$ cat src/rtl/dmem_access_ctrl.sv
// Data-memory access sequencer for the load/store path.
// Splits misaligned accesses into two word transactions on a req/ack port.
module dmem_access_ctrl #(
  parameter int TIMEOUT = 255
) (
  input  logic        clk,
  input  logic        rst_n,
  input  logic        start,
  input  logic        dmem_sel,
  input  logic [1:0]  w_sel,
  input  logic [2:0]  r_sel,
  input  logic [31:0] addr,
  input  logic [31:0] wdata,
  output logic        stall,
  output logic        done,
  output logic        err,
  output logic [31:0] rdata_out,
  output logic        mem_req,
  output logic        mem_we,
  output logic [31:0] mem_addr,
  output logic [3:0]  mem_be,
  output logic [31:0] mem_wdata,
  input  logic        mem_ack,
  input  logic [31:0] mem_rdata
);

  localparam int CW = (TIMEOUT < 2) ? 1 : $clog2(TIMEOUT + 1);

  typedef enum logic [1:0] {IDLE, ACC0, ACC1} state_t;

  state_t state_q, state_d;

  logic          req_q, req_d;
  logic          we_q, we_d;
  logic [31:0]   maddr_q, maddr_d;
  logic [3:0]    be_q, be_d;
  logic [31:0]   wd_q, wd_d;
  logic [3:0]    be_hi_q, be_hi_d;
  logic [31:0]   wd_hi_q, wd_hi_d;
  logic          split_q, split_d;
  logic [1:0]    off_q, off_d;
  logic [2:0]    rsel_q, rsel_d;
  logic [31:0]   rd0_q, rd0_d;
  logic [31:0]   rdata_q, rdata_d;
  logic          done_q, done_d;
  logic          err_q, err_d;
  logic [CW-1:0] cnt_q, cnt_d;

  logic        is_store, is_load, valid_op, accept;
  logic [3:0]  base_be;
  logic [7:0]  mask8;
  logic [63:0] wshift;
  logic        ack_fire, tmo;
  logic [63:0] cat;
  logic [31:0] lw;
  logic [31:0] ext;

  // Decode of the incoming op
  always_comb begin
    is_store = dmem_sel && (w_sel != 2'b11);
    is_load  = !dmem_sel && (r_sel inside {3'b000, 3'b010, 3'b011,
                                           3'b100, 3'b101});
    valid_op = is_store || is_load;
    base_be  = 4'b1111;
    if (dmem_sel) begin
      unique case (1'b1)
        w_sel == 2'b00: base_be = 4'b0001;
        w_sel == 2'b01: base_be = 4'b0011;
        default:        base_be = 4'b1111;
      endcase
    end else begin
      unique case (1'b1)
        r_sel[1:0] == 2'b00: base_be = 4'b0001;
        r_sel == 3'b010:     base_be = 4'b0011;
        r_sel == 3'b101:     base_be = 4'b0011;
        default:             base_be = 4'b1111;
      endcase
    end
    mask8  = {4'b0000, base_be} << addr[1:0];
    wshift = {32'b0, wdata} << {addr[1:0], 3'b000};
    accept = start && valid_op && (state_q == IDLE);
  end

  assign ack_fire = req_q && mem_ack;
  assign tmo = (TIMEOUT != 0) && req_q && !mem_ack &&
               (cnt_q == CW'(TIMEOUT - 1));

  // Load assembly: word1 only exists on the second phase
  always_comb begin
    cat = (state_q == ACC1) ? {mem_rdata, rd0_q} : {32'b0, mem_rdata};
    lw  = 32'(cat >> {off_q, 3'b000});
    unique case (1'b1)
      rsel_q == 3'b000: ext = {{24{lw[7]}}, lw[7:0]};
      rsel_q == 3'b010: ext = {{16{lw[15]}}, lw[15:0]};
      rsel_q == 3'b100: ext = {24'b0, lw[7:0]};
      rsel_q == 3'b101: ext = {16'b0, lw[15:0]};
      default:          ext = lw;
    endcase
  end

  always_ff @(posedge clk) begin
    if (!rst_n) begin
      state_q <= IDLE;
    end else begin
      state_q <= state_d;
    end
  end

  always_comb begin
    state_d = state_q;
    unique case (state_q)
      IDLE: if (accept) state_d = ACC0;
      ACC0: begin
        if (ack_fire)  state_d = split_q ? ACC1 : IDLE;
        else if (tmo)  state_d = IDLE;
      end
      ACC1: if (ack_fire || tmo) state_d = IDLE;
      default: state_d = IDLE;
    endcase
  end

  always_comb begin
    req_d   = req_q;
    we_d    = we_q;
    maddr_d = maddr_q;
    be_d    = be_q;
    wd_d    = wd_q;
    be_hi_d = be_hi_q;
    wd_hi_d = wd_hi_q;
    split_d = split_q;
    off_d   = off_q;
    rsel_d  = rsel_q;
    rd0_d   = rd0_q;
    rdata_d = rdata_q;
    done_d  = 1'b0;
    err_d   = 1'b0;
    cnt_d   = cnt_q;
    if (req_q && !mem_ack && TIMEOUT != 0) cnt_d = cnt_q + 1'b1;
    unique case (state_q)
      IDLE: begin
        if (accept) begin
          req_d   = 1'b1;
          we_d    = dmem_sel;
          maddr_d = {addr[31:2], 2'b00};
          be_d    = mask8[3:0];
          wd_d    = wshift[31:0];
          be_hi_d = mask8[7:4];
          wd_hi_d = wshift[63:32];
          split_d = |mask8[7:4];
          off_d   = addr[1:0];
          rsel_d  = r_sel;
          cnt_d   = '0;
        end
      end
      ACC0, ACC1: begin
        if (ack_fire && state_q == ACC0 && split_q) begin
          rd0_d   = mem_rdata;
          maddr_d = maddr_q + 32'd4;
          be_d    = be_hi_q;
          wd_d    = wd_hi_q;
          cnt_d   = '0;
        end else if (ack_fire || tmo) begin
          req_d   = 1'b0;
          we_d    = 1'b0;
          maddr_d = '0;
          be_d    = '0;
          wd_d    = '0;
          done_d  = 1'b1;
          err_d   = !ack_fire;
          if (ack_fire && !we_q) rdata_d = ext;
        end
      end
      default: ;
    endcase
  end

  always_ff @(posedge clk) begin
    if (!rst_n) begin
      req_q   <= 1'b0;
      we_q    <= 1'b0;
      maddr_q <= '0;
      be_q    <= '0;
      wd_q    <= '0;
      be_hi_q <= '0;
      wd_hi_q <= '0;
      split_q <= 1'b0;
      off_q   <= '0;
      rsel_q  <= '0;
      rd0_q   <= '0;
      rdata_q <= '0;
      done_q  <= 1'b0;
      err_q   <= 1'b0;
      cnt_q   <= '0;
    end else begin
      req_q   <= req_d;
      we_q    <= we_d;
      maddr_q <= maddr_d;
      be_q    <= be_d;
      wd_q    <= wd_d;
      be_hi_q <= be_hi_d;
      wd_hi_q <= wd_hi_d;
      split_q <= split_d;
      off_q   <= off_d;
      rsel_q  <= rsel_d;
      rd0_q   <= rd0_d;
      rdata_q <= rdata_d;
      done_q  <= done_d;
      err_q   <= err_d;
      cnt_q   <= cnt_d;
    end
  end

  assign stall     = (state_q != IDLE) || accept;
  assign done      = done_q;
  assign err       = err_q;
  assign rdata_out = rdata_q;
  assign mem_req   = req_q;
  assign mem_we    = we_q;
  assign mem_addr  = maddr_q;
  assign mem_be    = be_q;
  assign mem_wdata = wd_q;

endmodule

$ cat config.mk
export PLATFORM = ihp-sg13g2
export DESIGN_NAME = dmem_access_ctrl
export DESIGN_NICKNAME = d
export VERILOG_FILES = /design/src/rtl/dmem_access_ctrl.sv
export SDC_FILE = /design/constraint.sdc
export NUM_CORES = 1
export LEC_CHECK = 0
export BUFFER_PORTS_ARGS = -buffer_cell sg13g2_buf_2
export CORE_ASPECT_RATIO = 0.75
export CORE_MARGIN = 17
export CORE_UTILIZATION = 61
export CTS_CLUSTER_DIAMETER = 30
export DETAILED_ROUTE_END_ITERATION = 10
export GPL_TIMING_DRIVEN = 0
export MAX_ROUTING_LAYER = Metal4
export PLACE_DENSITY = 0.88
export RECOVER_POWER = 100
export SETUP_SLACK_MARGIN = 0.3
export SLEW_MARGIN = 5
export SYNTH_ARGS = -nofsm -noshare
export SYNTH_HDL_FRONTEND = slang
export SYNTH_SLANG_ARGS = --single-unit
$ cat constraint.sdc
create_clock -name clk -period 3.5 [get_ports clk]
set_clock_uncertainty 0.2 [all_clocks]
set_input_delay 0.7 -clock clk [delete_from_list [all_inputs] [get_ports clk]]
set_output_delay 0.7 -clock clk [all_outputs]
set_load 0.03 [all_outputs]
==> summary.txt, run 1 <==
Setup path
  • Critical path endpoint category: primary output
  • WP data arrival: 2.27 ns
  • Crit-path cells: buf_8 -> nor2_1 -> buf_1 -> buf_1 -> and3_1 -> buf_1 -> nand2_1 -> buf_4 -> buf_1 -> buf_1 -> buf_2 -> nand2_1 -> buf_2
  • Kind of critical path: reg2out
  • CP max stage delay: 0.24 ns
  • WP buf/inv: 9
  • Slowest CP cell: buf_1
  • Startpoint type of the worst setup path: flop
  • Max FO, Critical Path: 8
  • Delay-heaviest family, CP: buffers and inverters
  • Crit path top cell by count: buf_1
  • Worst Path Required: 2.60 ns
  • R2r setup slk: 0.93 ns

Floorplan
  • I/O Pins: 211
  • Tap cells: 0
  • Initial Util: 63.41%
  • Placeable Area: 29930 um2
  • Die area: 44390 um2
  • Row count: 39
  • Die X: 237.7 um
  • Height of the die: 186.8 um

Outcome
  • Status: finished, violations left
  • Failing checks: fanout limit

Finish
  • Core Util, Final: 80.40%
  • Ant. Diodes: 0
  • Area grow syn2layout: 26.79%
  • Nets: 1839
  • Proportion of layout cells with a drive suffix above 1: 10.76%
  • FILL cells: 1276
  • Final instance area: 24070 um2

Route
  • Metal4 wire length: 4.500 mm
  • Final wirelength: 55.55 mm
  • Wire length on Metal2: 24.86 mm
  • Vias per Instance: 6.504
  • Drt first pass iters: 5
  • Detail Route Antenna Nets: 0
  • Initial DRC count: 1112
  • DRC Markers: 0
  • Wire per inst: 31.80 um
  • DR vias: 11360
  • Metal3 WL: 26.19 mm

Pwr
  • Worst ir drop on vdd: 15.42 mV
  • Leak pwr: 513.0 nW
  • PwrDens: 234.4 nW/um2

Yosys
  • Part of the Yosys area used for sequential elements: 45.43%
  • Synth cell types: 38
  • Main combinational cell family by area after synthesis: simple AND/OR/NAND/NOR gates
  • Register bit total from synthesis: 176
  • Post-synthesis compound-gate area fraction: 19.10%
  • Mapped Cells: 1212
  • Mux contribution to synthesized area: 8.394%
  • Synth Cell Area: 18980 um2
  • Post-Syn Area per Cell: 15.66 um2
  • Simple-gate portion of the synthesized area: 19.16%
  • Xor/xnor share of the synthesized area: 0.8413%
  • Warnings from Yosys: 1

Placement
  • Post-DP Area: 22760 um2
  • Routability cong.: 0.7214
  • Port Buffer Count: 204
  • Dpl hpwl: 43.87 mm

STA
  • Pins Over Slew Limit: 0
  • Final hold slack: 0.09374 ns
  • Final setup violation count: 0
  • Fmax: 315.7 MHz
  • Slew headroom: 81.36%
  • Slew @ Worst Pin: 0.4674 ns
  • Setup TNS: 0 ns
  • RSZ-0062 raised after global routing: no
  • Final Hold Vio Count: 0
  • Fin crit share: 90.51%
  • Clock period minus worst slack: 3.168 ns
  • Max-fanout violation count: 1

Global routing
  • Overflow after GRT: 0
  • GRT Total Usage: 23.02%
  • First-pass GRT wire length: 83.53 mm
  • Pin count of the biggest net entering global routing: 17
  • Initial antenna violation count: 0
  • Vias in the first global route: 11310

Clock tree
  • Clk sinks: 176
  • Reg clk slew, reported paths: 0.03 ns
  • Root buffer cell: buf_8
  • CTS Buffer Depth: 3
  • Postcts setup bufs: 0
  • Worst skew pair latency: 0.37 ns
  • Cts hold-fix bufs: 0
  • Cts bufs inserted: 49
  • H-tree depth: 5
  • TritonCTS clock tree: done

Run
  • Max Cap Violations: 0

Min path
  • Worst Hold Class: reg2reg
==> tightest hold or removal path, cell delays in order, from the launching register on <==
cell      delay, ns
dfrbpq_1       0.17
nand2_1        0.03
a21oi_1        0.05
==> timing repair <==
item	CTS	global route
hold endpoints to repair	0	0
endpoints found under the setup margin	0	1
resized for setup	0	2
==> flip-flops by register name, indices dropped and copies added, names as in the netlist, 2 cells and up <==
name       cells
rd0_q         32
mem_addr      30
mem_wdata     32
cnt_q          8
be_hi_q        3
rdata_out     32
off_q          2
wd_hi_q       24
rsel_q         3
state_q        2
mem_be         4
==> metal layers <==
| metal | part of all wire (%) | up-vias | GRT usage (%) |
|---|---|---|---|
| Metal3 | 47 | 733 | 27.30 |
| Metal1 | - | 5304 | - |
| Metal2 | 45 | 5326 | 39.32 |
| Metal4 | 8.1 | 0 | 0.9218 |
| Metal5 | 0 | - | - |
==> cells by family (layout without fill, tap and decap cells) <==
family / count (synthesis) / in the layout
simple gates: 432 / 432
buf+inv: 162 / 521
flops: 176 / 176
mux: 79 / 79
other cells: 2 / 178
compound gates: 350 / 350
xor+xnor: 11 / 11
==> placed cells by master (no fill, tap or decap), types with 56 or more instances in the layout <==
| master | netlist | final |
|---|---|---|
| o21ai_1 | 93 | 93 |
| buf_2 | 32 | 115 |
| nor2_1 | 109 | 109 |
| nand2_1 | 126 | 127 |
| a21oi_1 | 138 | 138 |
| dfrbpq_1 | 176 | 176 |
| buf_1 | 76 | 293 |
| inv_1 | 39 | 56 |
| tiehi | 1 | 176 |
| nor3_1 | 56 | 56 |
| mux2_1 | 71 | 71 |
==> cell type report <==
| type | count | area, um2 | share of cell area, % |
|---|---|---|---|
| multi-input cells | 872 | 9012 | 37.45 |
| flip-flops and latches | 176 | 8622 | 35.83 |
| repair buffers | 294 | 2319 | 9.635 |
| clock buffers | 49 | 1504 | 6.250 |
| tie cells | 178 | 1292 | 5.368 |
| plain buffers | 122 | 1012 | 4.207 |
| inverters | 40 | 217.7 | 0.9047 |
| clock inverters | 16 | 87.09 | 0.3619 |
==> cells in the mapped netlist, drive strengths merged <==
cell type / count / area [um2]
nor2: 111 / 812.9
a21o: 12 / 152.4
nand3: 20 / 181.4
nand4: 12 / 130.6
dfrbpq: 176 / 8622
nand2b: 10 / 96.16
and4: 4 / 58.06
xor2: 6 / 87.09
tielo: 1 / 7.258
a22oi: 48 / 520.7
buf: 122 / 1109
or2: 10 / 90.72
mux4: 8 / 304.8
inv: 40 / 219.5
o21ai: 93 / 843.7
and3: 8 / 101.6
nor4: 7 / 87.09
nand3b: 3 / 38.10
xnor2: 5 / 72.58
nand2: 127 / 925.3
nor3: 58 / 540.7
a221oi: 49 / 711.2
and2: 26 / 235.9
mux2: 71 / 1288
nor2b: 33 / 299.4
or3: 3 / 38.10
tiehi: 1 / 7.258
a21oi: 148 / 1397
==> where the power goes <==
part           switching (W)  internal [W]
combinational       0.000450      0.000233
clock               0.000691       0.00137
sequential         0.0000464       0.00285
==> stage by stage <==
stage / worst slack, ns / cells / total power, W
6_report: 0.3321 / 1747 / 0.005640
5_1_grt: 0.1960 / 1747 / 0.005771
4_1_cts: 0.3462 / 1747 / 0.005625
3_5_place_dp: 0.5034 / 1682 / 0.003592
3_3_place_gp: 0.7977 / 1592 / 0.003543
2_1_floorplan: 1.073 / 1388 / 0.003313
==> worst paths after layout <==
path            startpoint            end  cells after the start
max             state_q[1]          stall                     13
min          mem_wdata[22]  mem_wdata[22]                      2
max reg2reg     state_q[1]   mem_wdata[2]                     14
min reg2reg  mem_wdata[22]  mem_wdata[22]                      2
(Power assumes the default switching activity.)
==> run 2, diff against run 1 <==
--- a/config.mk
+++ b/config.mk
@@ -6,14 +6,17 @@
 export NUM_CORES = 1
 export LEC_CHECK = 0
 export BUFFER_PORTS_ARGS = -buffer_cell sg13g2_buf_2
+export CELL_PAD_IN_SITES_DETAIL_PLACEMENT = 1
+export CELL_PAD_IN_SITES_GLOBAL_PLACEMENT = 2
 export CORE_ASPECT_RATIO = 0.75
 export CORE_MARGIN = 17
-export CORE_UTILIZATION = 61
+export CORE_UTILIZATION = 31
 export CTS_CLUSTER_DIAMETER = 30
+export CTS_CLUSTER_SIZE = 7
 export DETAILED_ROUTE_END_ITERATION = 10
 export GPL_TIMING_DRIVEN = 0
 export MAX_ROUTING_LAYER = Metal4
-export PLACE_DENSITY = 0.88
+export PLACE_DENSITY_LB_ADDON = 0.1
 export RECOVER_POWER = 100
 export SETUP_SLACK_MARGIN = 0.3
 export SLEW_MARGIN = 5
==> summary.txt, run 2 (synthesis gave the netlist of run 1 again) <==
Outcome
  • Status: finished, violations left
  • Failing checks: fanout limit

Global routing
  • Vias in the first global route: 11730 (+3.7%)
  • GRT Total Usage: 15.78% (-7.2 points)
  • Overflow after GRT: 0 (unchanged)
  • First-pass GRT wire length: 98.38 mm (+18%)
  • Initial antenna violation count: 0 (unchanged)
  • Pin count of the biggest net entering global routing: 17 (unchanged)

Clock tree
  • TritonCTS clock tree: done
  • Reg clk slew, reported paths: 0.02 ns (about the same)
  • CTS Buffer Depth: 3 (unchanged)
  • H-tree depth: 5 (unchanged)
  • Cts bufs inserted: 49 (unchanged)
  • Worst skew pair latency: 0.30 ns (-0.07 ns)
  • Root buffer cell: buf_16
  • Clk sinks: 176 (unchanged)

Route
  • DRC Markers: 0 (unchanged)
  • Detail Route Antenna Nets: 0 (unchanged)
  • Initial DRC count: 516 (-54%)
  • Metal3 WL: 36.84 mm (+41%)
  • Vias per Instance: 6.030 (-7.3%)
  • Metal4 wire length: 1.093 mm (-76%)
  • Top routing layer used: Metal4
  • Final wirelength: 69.49 mm (+25%)
  • Wire per inst: 39.78 um (+25%)
  • DR vias: 10530 (-7.3%)
  • Drt first pass iters: 5 (unchanged)
  • Wire length on Metal2: 31.56 mm (+27%)

Placement
  • Dpl hpwl: 56.78 mm (+29%)
  • Pre-CTS setup slack: 0.2797 ns (-0.2237 ns)
  • Routability cong.: 0.6526 (-9.5%)
  • Port Buffer Count: 204 (unchanged)

Finish
  • Commonest non-fill, non-tap cell in the layout: buf_1
  • Proportion of layout cells with a drive suffix above 1: 10.88% (+0.11 points)
  • Area grow syn2layout: 30.53%
  • Ant. Diodes: 0 (unchanged)
  • FILL cells: 4359 (+240%)
  • Most frequent cells in the layout: buf_1 (290), dfrbpq_1 (176), tiehi (176)
  • Nets: 1839 (unchanged)

Setup path
  • CP max stage delay: 0.25 ns (about the same)
  • WP buf/inv: 9 (unchanged)
  • Critical path endpoint category: primary output
  • Kind of critical path: reg2out
  • Slowest CP cell: buf_1
  • WP data arrival: 2.23 ns (-0.04 ns)
  • Worst Path Required: 2.60 ns (about the same)
  • Max FO, Critical Path: 8 (unchanged)
  • Delay-heaviest family, CP: buffers and inverters
  • Startpoint type of the worst setup path: flop
  • Crit-path cells: buf_8 -> nor2_1 -> buf_4 -> buf_1 -> and3_1 -> buf_1 -> nand2_1 -> buf_4 -> buf_2 -> buf_1 -> buf_2 -> nand2_1 -> buf_2

Floorplan
  • I/O Pins: 211 (unchanged)
  • Row count: 56 (+44%)
  • Die X: 319.7 um (+35%)
  • Die area: 79380 um2 (+79%)
  • Tap cells: 0 (unchanged)
  • Initial Util: 31.45% (-32 points)
  • Placeable Area: 60350 um2 (+100%)
  • Height of the die: 248.3 um (+33%)

Pwr
  • PwrDens: 262.3 nW/um2 (+12%)
  • Leak pwr: 2195 nW (+330%)
  • Worst ir drop on vdd: 6.108 mV (-60%)

STA
  • Fin crit share: 89.54% (-0.98 points)
  • Pins Over Slew Limit: 0 (unchanged)
  • Fmax: 319.1 MHz (+1.1%)
  • Setup WS post-layout: 0.3662 ns (+0.03414 ns)
  • Final hold slack: 0.09510 ns (+0.001363 ns)
  • Final Hold Vio Count: 0 (unchanged)
  • RSZ-0062 raised after global routing: no
  • Setup TNS: 0 ns (unchanged)
  • Clock period minus worst slack: 3.134 ns (-0.03414 ns)
  • Max-fanout violation count: 1 (unchanged)
  • Slew @ Worst Pin: 0.4949 ns (+0.02749 ns)
  • Slew headroom: 80.26% (-1.1 points)
  • Final setup violation count: 0 (unchanged)

Run
  • Max Cap Violations: 0 (unchanged)

Min path
  • Worst Hold Class: reg2reg
==> run 2: cell count changes in the layout (fill, tap and decap cells not counted) <==
cell     previous run  this run
a21oi_1           138       139
a21oi_2            10         9
buf_1             293       290
buf_16             16        49
buf_2             115       118
buf_4               3         4
buf_8              38         4
==> run 2: stage by stage <==
step / utilization, % / total power, W / cell area (um2) / instances
floorplan: - / 0.003313 / 20260 / 1388
global placement: 36.63 / 0.003609 / 22110 / 1592
detailed placement: 37.71 / 0.003656 / 22760 / 1682
CTS: 41.55 / 0.006542 / 25080 / 1747
global route: 41.05 / 0.006687 / 24780 / 1747
finish: 41.05 / 0.006499 / 24780 / 1747
==> run 2: timing repair <==
action | 4_1_cts | 5_1_grt
endpoints found under the setup margin | 1 | 1
hold buffers | 0 | 0
resized for setup | 2 | 1
setup buffers | 0 | 0
==> run 2: final timing paths <==
| path | slack [ns] | end | from | cells after the start |
|---|---|---|---|---|
| worst min-delay path | 0.1 | rd0_q[25] | rd0_q[25] | 2 |
| worst min register to register | 0.1 | rd0_q[25] | rd0_q[25] | 2 |
| worst max register to register | 0.72 | mem_be[1] | state_q[1] | 14 |
| worst max-delay path | 0.37 | stall | state_q[1] | 13 |
==> run 2: tightest hold or removal path, cell delays in order (launching register included) <==
cell and delay [ns]:
dfrbpq_1 0.17, nand2_1 0.03, a21oi_1 0.05
==> run 2: power by group <==
part           internal [W]  switching (W)  total, W
registers           0.00285      0.0000451   0.00290
clock network       0.00204       0.000841   0.00289
logic              0.000232       0.000484  0.000716
==> run 2: area by class of cell <==
type	count	area [um2]	area share [%]
buffer	122	1007	4.064
inverter	40	217.7	0.8788
timing repair buffer	294	2321	9.367
tie	178	1292	5.214
sequential	176	8622	34.80
clock inverter	16	87.09	0.3515
clock buffer	49	2223	8.971
multi-input combinational	872	9007	36.35
==> run 2: metal layers <==
metal	up-vias	GRT usage, %
Metal1	5313	-
Metal2	5059	23.89
Metal3	162	21.80
Metal4	0	0
Metal5	-	-
==> run 3, diff against run 2 <==
--- a/config.mk
+++ b/config.mk
@@ -8,7 +8,7 @@
 export BUFFER_PORTS_ARGS = -buffer_cell sg13g2_buf_2
 export CELL_PAD_IN_SITES_DETAIL_PLACEMENT = 1
 export CELL_PAD_IN_SITES_GLOBAL_PLACEMENT = 2
-export CORE_ASPECT_RATIO = 0.75
+export CORE_ASPECT_RATIO = 0.8
 export CORE_MARGIN = 17
 export CORE_UTILIZATION = 31
 export CTS_CLUSTER_DIAMETER = 30
==> summary.txt, run 3 (synthesis gave the netlist of run 1 again) <==
Floorplan
  • Placeable Area: 60510 um2 (+0.26%)
  • Initial Util: 31.37% (-0.081 points)
  • I/O Pins: 211 (unchanged)
  • Height of the die: 255.3 um (+2.8%)
  • Die X: 310.6 um (-2.8%)
  • Tap cells: 0 (unchanged)
  • Row count: 58 (+3.6%)
  • Die area: 79310 um2 (about the same)

Finish
  • Most frequent cells in the layout: buf_1 (292), dfrbpq_1 (176), tiehi (176)
  • Commonest non-fill, non-tap cell in the layout: buf_1
  • Nets: 1839 (unchanged)
  • Proportion of layout cells with a drive suffix above 1: 10.70% (-0.17 points)
  • Non-Filler Instances: 1747 (unchanged)
  • Area grow syn2layout: 26.83%
  • Ant. Diodes: 0 (unchanged)

Route
  • Drt first pass iters: 4 (-1)
  • Top routing layer used: Metal4
  • Detail Route Antenna Nets: 0 (unchanged)
  • Metal4 wire length: 1.043 mm (-4.6%)
  • Vias per Instance: 6.013 (-0.28%)
  • Metal3 WL: 33.31 mm (-9.6%)
  • DRC Markers: 0 (unchanged)
  • DR vias: 10510 (-0.28%)
  • Final wirelength: 64.92 mm (-6.6%)
  • Initial DRC count: 538 (+4.3%)
  • Wire per inst: 37.16 um (-6.6%)
  • Wire length on Metal2: 30.57 mm (-3.1%)

Global routing
  • GRT Total Usage: 14.65% (-1.1 points)
  • Pin count of the biggest net entering global routing: 17 (unchanged)
  • Vias in the first global route: 11590 (-1.1%)
  • Overflow after GRT: 0 (unchanged)
  • Initial antenna violation count: 0 (unchanged)
  • First-pass GRT wire length: 93.05 mm (-5.4%)

STA
  • Slew headroom: 76.59% (-3.7 points)
  • Clock period minus worst slack: 3.164 ns (+0.03019 ns)
  • Setup TNS: 0 ns (unchanged)
  • Slew @ Worst Pin: 0.5870 ns (+0.09204 ns)
  • Pins Over Slew Limit: 0 (unchanged)
  • Final setup violation count: 0 (unchanged)
  • Fmax: 316.1 MHz (-0.95%)
  • RSZ-0062 raised after global routing: no
  • Fin crit share: 90.40% (+0.86 points)
  • Max-fanout violation count: 1 (unchanged)
  • Final Hold Vio Count: 0 (unchanged)

Setup path
  • R2r setup slk: 0.90 ns (+0.18 ns)
  • WP data arrival: 2.26 ns (+0.03 ns)
  • Critical path endpoint category: primary output
  • Kind of critical path: reg2out
  • Startpoint type of the worst setup path: flop
  • Worst Path Required: 2.60 ns (about the same)
  • Max FO, Critical Path: 8 (unchanged)

Clock tree
  • CTS Buffer Depth: 3 (unchanged)
  • Clk sinks: 176 (unchanged)
  • Cts bufs inserted: 49 (unchanged)
  • Reg clk slew, reported paths: 0.03 ns (about the same)
  • Worst skew pair latency: 0.38 ns (+0.08 ns)
  • Root buffer cell: buf_8
  • H-tree depth: 5 (unchanged)
  • TritonCTS clock tree: done
  • Cts hold-fix bufs: 0 (unchanged)

Placement
  • Port Buffer Count: 204 (unchanged)
  • Dpl hpwl: 53.08 mm (-6.5%)
  • Routability cong.: 0.6411 (-1.8%)
  • Placed insts: 1682 (unchanged)

Pwr
  • Leak pwr: 2233 nW (+1.7%)
  • Worst ir drop on vdd: 2.696 mV (-56%)
  • Total Power: 0.005699 W (-12%)
  • PwrDens: 236.7 nW/um2 (-9.7%)

Min path
  • Worst Hold Class: reg2reg

Outcome
  • Status: finished, violations left
  • Failing checks: fanout limit

Run
  • Max Cap Violations: 0 (unchanged)
==> run 3: cell count changes in the layout (fill, tap and decap cells not counted) <==
cell / change
buf_2: -6
buf_4: +3
nor4_2: -1
buf_8: +34
buf_1: +2
buf_16: -33
nor4_1: +1
==> run 3: final timing paths <==
path,startpoint,endpoint,cells after the start
hold reg to reg,be_hi_q[1],be_hi_q[1],2
setup / recovery,state_q[1],stall,13
setup reg to reg,cnt_q[5],mem_addr[31],9
hold / removal,be_hi_q[1],be_hi_q[1],2
==> run 3: worst max-delay path, stage by stage (launching register included) <==
cell,delay [ns]
dfrbpq_1,0.18
buf_8,0.08
nor2_1,0.09
buf_4,0.14
buf_4,0.14
and3_1,0.15
buf_1,0.14
nand2_1,0.10
buf_1,0.14
buf_1,0.23
buf_1,0.15
buf_4,0.13
nand2_1,0.08
buf_2,0.14
==> run 3: what timing repair did <==
| action | CTS | global route |
|---|---|---|
| hold endpoints to repair | 0 | 0 |
| gates resized for setup | 3 | 2 |
| setup buffers | 0 | 0 |
| endpoints found under the setup margin | 1 | 1 |
==> run 3: cell type report <==
cell class / instances / area, um2
fillers: 4404 / 36440
flip-flops and latches: 176 / 8622
plain buffers: 122 / 1023
clock buffers: 49 / 1504
multi-input cells: 872 / 8996
inverters: 40 / 217.7
clock inverters: 16 / 87.09
repair buffers: 294 / 2332
tie cells: 178 / 1292
==> run 3: metrics by stage <==
step           cell area, um2  util (%)  setup WS [ns]  hold slack, ns
6_report                24070     39.78         0.3360         0.08943
2_1_floorplan           20260         -          1.073         0.06314
5_1_grt                 24070     39.78         0.1607          0.1081
3_3_place_gp            22110     36.54         0.6188         0.07683
3_5_place_dp            22760     37.62         0.3185         0.08048
4_1_cts                 24360     40.25         0.3460         0.08908
==> run 3: report_power, final <==
part           internal, W  total, W  switching (W)
sequential         0.00285   0.00289      0.0000464
combinational     0.000231  0.000697       0.000465
clock              0.00137   0.00211       0.000734
total              0.00445   0.00570        0.00125
==> run 3: layer usage <==
layer	up-vias	GRT usage (%)
Metal5	-	-
Metal4	0	0.005424
Metal3	161	19.54
Metal2	5033	23.01
Metal1	5311	-
